<file path="src/rtl/fetch_stage_if.sv">
// Handshake/bus bundle between the fetch stage and its neighbours:
// the ROM, the decode stage and the branch resolution logic.
interface fetch_stage_if #(
  parameter int AW = 5,
  parameter int IW = 32
);
  logic [AW-1:0] pc;
  logic [IW-1:0] instr_in;
  logic          stall;
  logic          pc_src;
  logic [IW-1:0] imm_ext;
  logic [IW-1:0] id_instr;
  logic [AW-1:0] id_pc;
  logic          id_valid;

  modport master (
    output pc, id_instr, id_pc, id_valid,
    input  instr_in, stall, pc_src, imm_ext
  );

  modport slave (
    input  pc, id_instr, id_pc, id_valid,
    output instr_in, stall, pc_src, imm_ext
  );
endinterface

</file>
<file path="src/rtl/fetch_stage.sv">
// Instruction-fetch stage: owns the PC, registers ROM data into IF/ID, and
// handles decode stalls and taken-branch redirects with a one-bubble flush.
module fetch_stage #(
  parameter int INSTRUCTION_ADDRESS_WIDTH = 5,
  parameter int DATA_WIDTH = 8,
  parameter logic [INSTRUCTION_ADDRESS_WIDTH-1:0] RESET_PC = '0,
  parameter logic [4*DATA_WIDTH-1:0] NOP_INSTR = 32'h00000013
) (
  input logic           clk,
  input logic           rst,
  fetch_stage_if.master bus
);
  localparam int AW = INSTRUCTION_ADDRESS_WIDTH;
  localparam int IW = 4 * DATA_WIDTH;

  logic [AW-1:0] pc_q, pc_d;
  logic [AW-1:0] id_pc_q, id_pc_d;
  logic [IW-1:0] id_instr_q, id_instr_d;
  logic          id_valid_q, id_valid_d;
  logic          redirect;
  logic [AW-1:0] branch_sum;
  logic [AW-1:0] target;
  logic          unused_imm_high;

  // A branch only counts when the instruction sitting in IF/ID is real.
  assign redirect   = bus.pc_src && id_valid_q;
  assign branch_sum = id_pc_q + bus.imm_ext[AW-1:0];
  assign target     = {branch_sum[AW-1:2], 2'b00};
  assign unused_imm_high = ^bus.imm_ext[IW-1:AW];

  always_comb begin
    pc_d       = pc_q;
    id_pc_d    = id_pc_q;
    id_instr_d = id_instr_q;
    id_valid_d = id_valid_q;
    if (redirect) begin
      pc_d       = target;
      id_instr_d = NOP_INSTR;
      id_valid_d = 1'b0;
    end else if (!bus.stall) begin
      pc_d       = pc_q + AW'(4);
      id_instr_d = bus.instr_in;
      id_pc_d    = pc_q;
      id_valid_d = 1'b1;
    end
  end

  always_ff @(posedge clk) begin
    if (rst) begin
      pc_q       <= RESET_PC;
      id_instr_q <= NOP_INSTR;
      id_pc_q    <= '0;
      id_valid_q <= 1'b0;
    end else begin
      pc_q       <= pc_d;
      id_instr_q <= id_instr_d;
      id_pc_q    <= id_pc_d;
      id_valid_q <= id_valid_d;
    end
  end

  assign bus.pc       = pc_q;
  assign bus.id_instr = id_instr_q;
  assign bus.id_pc    = id_pc_q;
  assign bus.id_valid = id_valid_q;
endmodule

</file>
<file path="src/flat_wrapper.sv">
// flat-port wrapper written by rule: the top's interface ports become plain ports
module fetch_stage_flat 
#(
  parameter int INSTRUCTION_ADDRESS_WIDTH = 5,
  parameter int DATA_WIDTH = 8,
  parameter logic [INSTRUCTION_ADDRESS_WIDTH-1:0] RESET_PC = '0,
  parameter logic [4*DATA_WIDTH-1:0] NOP_INSTR = 32'h00000013
)
  (clk, rst, bus_pc, bus_id_instr, bus_id_pc, bus_id_valid, bus_instr_in, bus_stall, bus_pc_src, bus_imm_ext);
  fetch_stage_if bus_i ();
  input logic clk;
  input logic rst;
  output wire logic [$bits(bus_i.pc)-1:0] bus_pc;
  output wire logic [$bits(bus_i.id_instr)-1:0] bus_id_instr;
  output wire logic [$bits(bus_i.id_pc)-1:0] bus_id_pc;
  output wire logic [$bits(bus_i.id_valid)-1:0] bus_id_valid;
  input wire logic [$bits(bus_i.instr_in)-1:0] bus_instr_in;
  input wire logic [$bits(bus_i.stall)-1:0] bus_stall;
  input wire logic [$bits(bus_i.pc_src)-1:0] bus_pc_src;
  input wire logic [$bits(bus_i.imm_ext)-1:0] bus_imm_ext;
  assign bus_pc = bus_i.pc;
  assign bus_id_instr = bus_i.id_instr;
  assign bus_id_pc = bus_i.id_pc;
  assign bus_id_valid = bus_i.id_valid;
  assign bus_i.instr_in = bus_instr_in;
  assign bus_i.stall = bus_stall;
  assign bus_i.pc_src = bus_pc_src;
  assign bus_i.imm_ext = bus_imm_ext;
  fetch_stage #(.INSTRUCTION_ADDRESS_WIDTH(INSTRUCTION_ADDRESS_WIDTH), .DATA_WIDTH(DATA_WIDTH), .RESET_PC(RESET_PC), .NOP_INSTR(NOP_INSTR)) u_core (.clk(clk), .rst(rst), .bus(bus_i));
endmodule
</file>
<file path="config.mk">
export PLATFORM = ihp-sg13g2
export DESIGN_NAME = fetch_stage_flat
export DESIGN_NICKNAME = d
export VERILOG_FILES = /design/src/rtl/fetch_stage_if.sv /design/src/rtl/fetch_stage.sv /design/src/flat_wrapper.sv
export SDC_FILE = /design/constraint.sdc
export NUM_CORES = 1
export LEC_CHECK = 0
export ABC_CLOCK_PERIOD_IN_PS = 800
export BUFFER_PORTS_ARGS = -buffer_cell sg13g2_buf_4
export CAP_MARGIN = 20
export CELL_PAD_IN_SITES_DETAIL_PLACEMENT = 1
export CELL_PAD_IN_SITES_GLOBAL_PLACEMENT = 2
export CORE_UTILIZATION = 28
export DETAILED_ROUTE_END_ITERATION = 8
export GPL_ROUTABILITY_DRIVEN = 0
export GPL_TIMING_DRIVEN = 0
export PLACE_DENSITY = 0.81
export SLEW_MARGIN = 30
export SYNTH_ARGS = -nofsm -noshare
export SYNTH_HDL_FRONTEND = slang
export SYNTH_SLANG_ARGS = --single-unit
</file>
<file path="constraint.sdc">
create_clock -name clk -period 0.8 [get_ports clk]
set_input_delay 0.12 -clock clk [delete_from_list [all_inputs] [get_ports clk]]
set_output_delay 0.12 -clock clk [all_outputs]
set_load 0.005 [all_outputs]
</file>
==> results by group, run 1 <==
Status
  – Outcome: finished, final reports clean

Floorplanning
  – Chip height: 145 um
  – Die area: ~21000 um2
  – Width of the die: roughly 150 um
  – Core Area: approximately 12000 um2
  – Initial core utilization: between 20 and 30%
  – Number of cell rows: 28
  – # Taps: 0
  – Num ports: 111

Final layout
  – Area added between synthesis and finish: 52.4%
  – Finished layout cell area: between 5000 and 6000 um2
  – Antenna Cells: 0
  – Nets: between 400 and 500
  – Share of cells above drive strength 1: 37.3%

Global route
  – Total GRT Usage: 5.24%
  – Grt ovf: 0
  – Largest net degree at the start of global routing: 9
  – Initial antenna violation count: 0
  – Vias in the first global route: approximately 1700
  – First-pass GRT wire length: roughly 12000 um

Run
  – Max Cap Violations: 0

Route
  – Initial DRC Count: between 60 and 70
  – Pre-antenna DRT Iters: 4
  – DR WL Metal3: approximately 3400 um
  – WL final: about 7900 um
  – Wire per inst: around 24 um
  – Metal2 WL: ~4500 um
  – Metal4 WL: approximately 11 um
  – DRT antenna net count: 0
  – Vias per cell: 4.59
  – Vias: about 1500
  – DRC violations left: 0

Yosys
  – Mapped Area: 3390 um2
  – Avg Inst Size Synth: about 18 um2
  – Ys flop type: dfrbpq_1
  – Register area share after synthesis: 56.3%
  – Synthesized flop and latch total: 39
  – Synth Instances: between 150 and 200
  – Syn. warnings: 1
  – Unique masters post-synth: 28

Timing
  – Min Tclk post-route: roughly 0.79 ns
  – Max-slew headroom: about nine tenths
  – Fmax: ~1300 MHz
  – Final hold viol count: 0
  – Max-fanout violation count: 0
  – RSZ-0062 raised after global routing: yes
  – Final worst clock skew: between 0.005 and 0.006 ns
  – Final setup viols: 0
  – Worst-Margin Slew: 0.201 ns
  – Slew Viols, Final: 0
  – Hold WS: around 0.055 ns
  – Period utilization: 98.3%

Power and ir drop
  – Leakage power: 409 nW
  – Cell Pwr Density: between 800 and 900 nW/um2
  – Peak supply drop: 12.5 mV
  – Total power: 0.00423 W

Clock network
  – CTS clk-pin slew, worst paths: ~0.04 ns
  – H-Tree Depth: 3
  – TritonCTS buffer count: 9
  – Clock Latency Late Sink: between 0.2 and 0.25 ns
  – Clk buf depth: 2
  – Root buf cell: buf_4
  – CTS sink cnt: 39
  – Post-CTS Hold Buffers: 0
  – CTS tree: done

Worst setup path
  – Critical Path RT: between 0.9 and 1 ns
  – Startpoint Class: flop
  – Setup CP Type: flop to flop
  – Critical path arrival: 0.89 ns
  – Critical-path maximum fanout: 8
  – CP Capture Type: flop

Hold path
  – Hold WC Path Type: input port to flop

Placement
  – Placed cell area: 4870 um2
  – Port buffer count: 76
  – Dpl hpwl: about 6400 um
[critical path, cell delays in order, from the launching register on]
cell and delay, ns:
dfrbpq_2 0.20, buf_1 0.08, and2_1 0.07, buf_4 0.09
nor2_2 0.08, nand2_1 0.07, a21oi_1 0.07
[final cells by class]
class	instances	area [um2]
repair buffers	92	1290
multi-input cells	133	1250
fillers	800	6410
clock inverters	1	5.44
inverters	1	5.44
plain buffers	17	259
flip-flops and latches	39	1920
clock buffers	9	131
tie cells	43	312
[Yosys cell counts (all sizes together) (2+ instances only)]
| master | count | area [um2] |
|---|---|---|
| xor2 | 2 | 29.0 |
| a21oi | 34 | 308 |
| nand2 | 6 | 47.2 |
| o21ai | 6 | 54.4 |
| nor3 | 2 | 25.4 |
| nor2 | 34 | 254 |
| nor2b | 29 | 263 |
| xnor2 | 4 | 58.1 |
| dfrbpq | 39 | 1910 |
| nand2b | 9 | 87.1 |
| buf | 17 | 250 |
[worst paths after layout]
check	startpoint	to	slack (ns)	cells after the start
setup reg to reg	u_core.bus.id_valid	u_core.bus.id_pc[2]	0.01	6
setup / recovery	u_core.bus.id_valid	u_core.bus.id_pc[2]	0.01	6
hold reg to reg	u_core.bus.id_instr[8]	u_core.bus.id_instr[8]	0.31	2
hold / removal	rst	u_core.bus.id_pc[3]	0.06	2
[power breakdown]
| group | switching (W) | internal, W |
|---|---|---|
| logic | 0.000223 | 0.000357 |
| clock network | 0.000443 | 0.000416 |
| registers | 0.0000442 | 0.00275 |
[per-layer routing]
layer	vias up	GRT usage, %	part of all wire (%)
Metal1	891	-	-
Metal2	643	13.3	57
Metal3	4	8.30	43
Metal4	0	0	0.14
Metal5	-	0	0
[per-stage QoR]
step | TNS (ns) | worst slack, ns | cells | util, %
after floorplan | 0 | 0.0796 | 233 | -
after global placement | 0 | 0.0271 | 309 | 41.4
after detailed placement | -10.79 | -0.544 | 320 | 42.1
after CTS | 0 | 0.00291 | 331 | 43.6
after global routing | -0.539 | -0.0377 | 335 | 44.6
final | 0 | 0.0136 | 335 | 44.6
[cell families (layout without fill, tap and decap cells)]
group                  after synthesis  after routing  synth area share (%)
AND/OR/NAND/NOR                     86             86                  22.1
AO/OA/AOI/OAI                       41             41                  11.0
flip-flops                          39             39                  56.3
buffers and inverters               18            120                  7.54
XOR/XNOR                             6              6                  2.57
other                                2             43                 0.428
[registers in the layout, indices dropped and copies added (netlist names)]
signal,count
u_core.bus.id_valid,1
u_core.bus.id_pc,3
u_core.bus.id_instr,32
u_core.bus.pc,3
[layout by cell type (no fill, tap or decap), types with 2 or more instances in the layout]
cell / synthesis / layout
a21oi_1: 34 / 34
buf_1: 4 / 13
buf_2: 4 / 6
buf_4: 3 / 89
buf_8: 6 / 10
dfrbpq_1: 39 / 35
dfrbpq_2: 0 / 4
inv_1: 1 / 2
nand2_1: 5 / 5
nand2b_1: 8 / 8
nor2_1: 32 / 23
nor2_2: 2 / 11
nor2b_1: 29 / 29
nor3_2: 1 / 2
o21ai_1: 6 / 6
tiehi: 1 / 39
tielo: 1 / 4
xnor2_1: 4 / 4
xor2_1: 2 / 2
[repair_timing]
item / in CTS / in global routing
gates resized for setup: 11 / 18
setup buffers: 1 / 4
endpoints found under the setup margin: 33 / 27
pin swaps: 1 / 1
Note: power is estimated with default switching activity, not from simulation.
==> inputs of run 2 (changes only) <==
Settings changed: BUFFER_PORTS_ARGS -buffer_cell sg13g2_buf_4 to unset, CORE_UTILIZATION 28 to 37, DONT_BUFFER_PORTS set to 1.
==> run 2 against run 1 <==
Against the previous run:
- sequential power about the same
- global-route usage increased by 0.81 points
- clock-buffer cell count unchanged
- sequential cell count unchanged
- die area decreased by 19%
- cell area decreased by 20%
- combinational power decreased by 35%
- sequential share of layout area increased by 9.2 points
- worst hold slack got worse by 0.020 ns
- via count decreased by 14%
- power decreased by 4.4%
- critical path depth unchanged
- critical path type unchanged
- largest power group unchanged
==> results by group, run 2 (synthesis gave the netlist of run 1 again) <==
Worst setup path
  – CP Capture Type: flop
  – Slowest cell on crit path: dfrbpq_2
  – Worst path most repeated cell: buf_8
  – CP max stage delay: roughly 0.21 ns
  – Critical path cell sequence: nand2_2, nand2b_1, buf_8, buf_8, buf_16, nor2_2
  – Critical path arrival: 0.87 ns
  – Worst Path Buf+Inv: 3
  – Setup CP Type: flop to flop
  – Crit. Startpoint: u_core.bus.id_valid
  – Critical-path maximum fanout: 8
  – Critical path's top delay family: buffers and inverters
  – Startpoint Class: flop
  – R2R Path Start: u_core.bus.id_valid
  – Critical Path RT: roughly 0.9 ns

Floorplanning
  – # Taps: 0
  – Core Area: between 8000 and 9000 um2
  – Initial core utilization: just under 40%
  – Die area: around 17000 um2
  – Num ports: roughly 110
  – Number of cell rows: 24
  – Width of the die: ~130 um
  – Chip height: ~130 um

Placement
  – Placed Cells: roughly 240
  – Port buffer count: 0
  – Placed cell area: between 3000 and 4000 um2
  – Dpl hpwl: slightly below 6000 um

Power and ir drop
  – Total power: approximately 0.0040 W
  – Clk pwr share: about a fifth
  – Cell Pwr Density: 976 nW/um2
  – Leakage power: about 280 nW
  – Int Pwr: roughly 0.0034 W
  – NetSw: 0.000680 W
  – Seq pwr share: a little over two thirds
  – Share of power burned in combinational logic: under 10%
  – Switching Fraction: roughly 17%
  – Peak supply drop: 4.05 mV

Final layout
  – Reg area: 1920 um2
  – Commonest cells after routing, fill and taps aside: tiehi, dfrbpq_1, a21oi_1, nor2b_1, nor2_1
  – Fill cells: approximately 600
  – Antenna Cells: 0
  – Commonest non-fill, non-tap cell in the layout: tiehi
  – Core utilization of the finished layout: between 40 and 50%
  – Finished layout cell area: between 4000 and 5000 um2
  – Max reg flops: 32
  – Fin cells: around 260
  – Share of cells above drive strength 1: between 20 and 25%
  – Nets: between 300 and 400
  – Multi-input logic area: around 1300 um2
  – Area added between synthesis and finish: 22.1%

Route
  – Initial DRC Count: 56
  – Vias: between 1000 and 1500
  – Vias per cell: 5.14
  – DRT antenna net count: 0
  – Pre-antenna DRT Iters: 3
  – Wire per inst: 28.8 um
  – WL final: between 7000 and 8000 um
  – DRC violations left: 0

Clock network
  – CTS tree: done
  – CTS clk-pin slew, worst paths: about 0.04 ns
  – H-Tree Depth: 3
  – CTS sink cnt: 39
  – Clock Latency Late Sink: ~0.22 ns
  – TritonCTS buffer count: 9
  – Clk buf depth: 2
  – Root buf cell: buf_4

Status
  – Outcome: finished, final reports clean

Timing
  – Max-slew headroom: between 90 and 100%
  – Final setup viols: 0
  – Min Tclk post-route: ~0.76 ns
  – Worst-Margin Slew: between 0.15 and 0.2 ns
  – Fmax: 1310 MHz
  – Final worst clock skew: between 0.003 and 0.004 ns
  – Max-fanout violation count: 0
  – RSZ-0062 raised after global routing: yes
  – Period utilization: a little over nine tenths
  – Final hold viol count: 0
  – Slew Viols, Final: 0

Global route
  – Vias in the first global route: between 1500 and 2000
  – Initial antenna violation count: 0
  – Grt ovf: 0
  – First-pass GRT wire length: ~11000 um
  – Largest net degree at the start of global routing: 11
  – Total GRT Usage: around 6.1%

Hold path
  – Origin of the worst min-delay path: bus_instr_in[1]
  – Hold WC Path Type: input port to flop

Run
  – Max Cap Violations: 0
-- run 2: stage by stage --
step	setup slack [ns]	TNS (ns)	hold WS, ns
final	0.0359	0	0.0352
after global routing	-0.0178	-0.186	0.0236
after CTS	0.000289	0	0.0240
after detailed placement	-0.499	-9.43	0.186
after global placement	0.00707	0	0.178
after floorplan	0.0796	0	0.173
-- run 2: timing repair --
action                     CTS  global route
hold endpoints to repair     6             0
pin swaps                    1             7
setup endpoints to repair   31            27
gates cloned                 0             0
hold buffers                 1             0
setup buffers                2             0
gates resized for setup     20            18
-- run 2: final timing paths --
check,endpoint,slack (ns),depth (start not counted)
worst max register to register,u_core.bus.id_instr[20],0.04,6
worst min-delay path,u_core.bus.id_instr[1],0.04,2
worst min register to register,u_core.bus.id_instr[12],0.33,2
worst max-delay path,u_core.bus.id_instr[20],0.04,6
-- run 2: power groups by stage --
stage	logic, W	registers, W	clock network, W
6_report	0.000379	0.00281	0.000854
2_1_floorplan	0.000246	0.00281	0
3_5_place_dp	0.000306	0.00284	0
5_1_grt	0.000424	0.00282	0.000961
4_1_cts	0.000345	0.00282	0.000890
3_3_place_gp	0.000286	0.00284	0
-- run 2: worst reg2reg max path, stage delays in order, from the launching register on --
cell and delay [ns]:
dfrbpq_2 0.21, nand2_2 0.04, nand2b_1 0.08, buf_8 0.10
buf_8 0.08, buf_16 0.08, nor2_2 0.05
-- run 2: layer usage --
| metal | wire [um] | vias to the layer above | GRT usage (%) |
|---|---|---|---|
| Metal1 | - | 739 | - |
| Metal2 | 4060 | 578 | 15.3 |
| Metal3 | 3280 | 4 | 9.46 |
| Metal4 | 56 | 0 | 0.191 |
| Metal5 | 0 | - | 0 |
-- run 2: layout make-up --
cell class              instances  area share (%)
flip-flops and latches         39            46.3
tie cells                      43            7.53
clock inverters                 1           0.131
inverters                       1           0.131
multi-input cells             133            30.8
repair buffers                 14            5.69
plain buffers                  17            6.26
clock buffers                   9            3.15
==> inputs of run 3 (changes only) <==
Settings changed: ABC_AREA set to 1, GPL_ROUTABILITY_DRIVEN 0 to unset.
==> run 3 against run 2 <==
Against the previous run:
- sequential power is essentially flat
- first-iteration DRC count shrank 48%
- register-to-register slack lost 0.03 ns
- setup slack lost 0.031 ns
- critical endpoint is now u_core.bus.id_instr[22]
==> results by group, run 3 <==
Run
  – Max Cap Violations: 0

Hold path
  – Worst Hold Depth: 2
  – Min-Delay Endpoint: u_core.bus.id_instr[4]
  – Origin of the worst min-delay path: bus_instr_in[4]
  – Hold WC Path Type: input port to flop

Route
  – WL final: 7600 um
  – DRT antenna net count: 0
  – DRC violations left: 0
  – Vias: about 1500
  – Wire per inst: 24.8 um
  – Initial DRC Count: 29
  – Pre-antenna DRT Iters: 4
  – DR WL Metal3: 3300 um
  – Vias per cell: between 4 and 5
  – Metal4 WL: ~34 um
  – Metal2 WL: roughly 4300 um

Final layout
  – Multi-input logic area: ~1300 um2
  – Antenna Cells: 0
  – Share of cells above drive strength 1: around a quarter
  – Area added between synthesis and finish: 38.6%
  – Max reg flops: 32
  – Finished layout cell area: approximately 4800 um2
  – Commonest cells after routing, fill and taps aside: nand2_1, tiehi, dfrbpq_1, dlygate4sd3_1, a21oi_2
  – Commonest non-fill, non-tap cell in the layout: nand2_1
  – Nets: 375
  – Core utilization of the finished layout: 52.8%
  – Reg area: roughly 1900 um2
  – Fill cells: between 600 and 700

Yosys
  – Largest family of logic cells by synthesized area: simple AND/OR/NAND/NOR gates
  – Xor and xnor area share after synthesis: under 10%
  – Synthesized flop and latch total: 39
  – Compound-gate portion of the synthesized area: approximately 15%
  – Yosys top cell area share: around 55%
  – Unique masters post-synth: 22
  – Simple-gate share of the synthesized area: roughly a fifth
  – Synth cell count leaders: nand2_1, dfrbpq_1, a21oi_2
  – Mapped Area: between 3000 and 4000 um2
  – Syn. warnings: 1
  – Register area share after synthesis: roughly 55%
  – Avg Inst Size Synth: ~17 um2
  – Largest cells by area after synthesis: dfrbpq_1, nand2_1, a21oi_2
  – Top-count cell post-synth: nand2_1
  – Ys flop type: dfrbpq_1
  – Synth Instances: 201
  – Share of synthesized area spent on multiplexers: 0%
  – Synth area leader: dfrbpq_1

Floorplanning
  – Width of the die: 132 um
  – Initial core utilization: a little under two fifths
  – Core Area: around 9100 um2
  – # Taps: 0
  – Num ports: around 110
  – Chip height: ~130 um
  – Number of cell rows: 25
  – Die area: between 15000 and 20000 um2

Clock network
  – CTS sink cnt: 39
  – Root buf cell: buf_4
  – TritonCTS buffer count: 9
  – CTS tree: done
  – H-Tree Depth: 3
  – Clock Latency Late Sink: roughly 0.23 ns
  – Clk buf depth: 2
  – CTS clk-pin slew, worst paths: 0.04 ns

Worst setup path
  – Worst R2R Setup Slack: around 0.0047 ns
  – Critical path arrival: around 0.90 ns
  – Critical path's top delay family: buffers and inverters
  – Startpoint Class: flop
  – R2R Path Start: u_core.bus.id_valid
  – Reg2reg path depth: 7
  – Worst Path Buf+Inv: 4
  – Setup CP Type: flop to flop
  – Slowest cell on crit path: dfrbpq_2
  – CP max stage delay: approximately 0.21 ns
  – Critical path cell sequence: nand2_2, inv_4, nor2_2, inv_4, buf_8, buf_16, a21oi_2
  – Critical Path RT: between 0.9 and 1 ns
  – Critical-path maximum fanout: 8
  – Worst path most repeated cell: inv_4
  – CP Capture Type: flop
  – Critical R2R Capture: u_core.bus.id_instr[22]

Timing
  – Final setup viols: 0
  – RSZ-0062 raised after global routing: yes
  – Period utilization: ~99%
  – Fmax: approximately 1300 MHz
  – Max-slew headroom: between 90% and 100%
  – Min Tclk post-route: approximately 0.8 ns
  – Hold WS: around 0.028 ns
  – Slew Viols, Final: 0
  – Worst-Margin Slew: 0.187 ns
  – Final hold viol count: 0
  – Max-fanout violation count: 0
  – Final worst clock skew: between 0.0015 and 0.002 ns

Global route
  – Vias in the first global route: 1700
  – Total GRT Usage: under 10%
  – Grt ovf: 0
  – Largest net degree at the start of global routing: 9
  – Initial antenna violation count: 0
  – First-pass GRT wire length: between 10000 and 15000 um

Power and ir drop
  – Leakage power: between 200 and 300 nW
  – Cell Pwr Density: 867 nW/um2
  – Peak supply drop: about 6.4 mV
  – Total power: about 0.0042 W

Placement
  – Port buffer count: 0
  – Placed cell area: 3830 um2
  – Dpl hpwl: between 5000 and 6000 um
  – Routability Congestion: roughly 0.51

Status
  – Outcome: finished, final reports clean
[run 3: cell types whose count changed in the layout (fill, tap and decap cells not counted), moves of 6 or more]
cell           previous run  this run
nor2_1                   18         6
nand2_1                   5        68
dlygate4sd3_1             1        31
nor2b_1                  29         0
nor2_2                   16         4
buf_1                    11        17
a21oi_1                  33         5
nand2b_1                  8         1
a21oi_2                   1        30
inv_1                     2         8
[run 3: per-stage QoR]
stage	TNS, ns	setup slack [ns]	cells
global placement	-0.888	-0.0358	242
detailed placement	-7.77	-0.270	252
floorplan	0	0.118	242
CTS	-0.321	-0.0212	302
global route	-1.49	-0.0582	306
finish	0	0.00475	306
[run 3: timing repair]
item / CTS / global route
pin swaps: 3 / 4
hold buffers: 29 / 2
hold endpoints to repair: 31 / 2
setup endpoints to repair: 33 / 37
resized for setup: 18 / 14
cloned: 0 / 0
setup buffers: 11 / 2
[run 3: logic make-up after synthesis]
logic type | count (synthesis)
DFF | 39
AOI/OAI and AO/OA | 41
and+or+nand+nor | 90
other | 2
buffers and inverters | 26
xor gates and xnor gates | 3
[run 3: metal layers]
metal	part of all wire, %	track usage [%]	vias up
Metal3	44	10.0	4
Metal2	56	16.2	647
Metal4	0.45	0	0
Metal1	-	-	837
Metal5	0	0	-
[run 3: cell type report]
class,instances,area share (%)
flip-flops and latches,39,40.1
multi-input cells,134,26.8
repair buffers,54,18.3
tie cells,43,6.51
plain buffers,14,3.63
clock buffers,9,2.73
inverters,12,1.78
clock inverters,1,0.114
[run 3: where the power goes]
group,switching [W],internal (W)
Sequential,0.0000626,0.00276
Clock,0.000431,0.000415
Combinational,0.000216,0.000269
[run 3: how the worst max path moves through the flow]
stage                                    to  depth (start not counted)           startpoint  slack (ns)
global placement     u_core.bus.id_instr[6]                          6  u_core.bus.id_valid       -0.04
CTS                 u_core.bus.id_instr[10]                          7  u_core.bus.id_valid       -0.02
global route        u_core.bus.id_instr[10]                          7  u_core.bus.id_valid       -0.06
finish              u_core.bus.id_instr[22]                          7  u_core.bus.id_valid       0.005
detailed placement   u_core.bus.id_instr[6]                          7  u_core.bus.id_valid       -0.27
floorplan           u_core.bus.id_instr[11]                          6  u_core.bus.id_valid        0.12
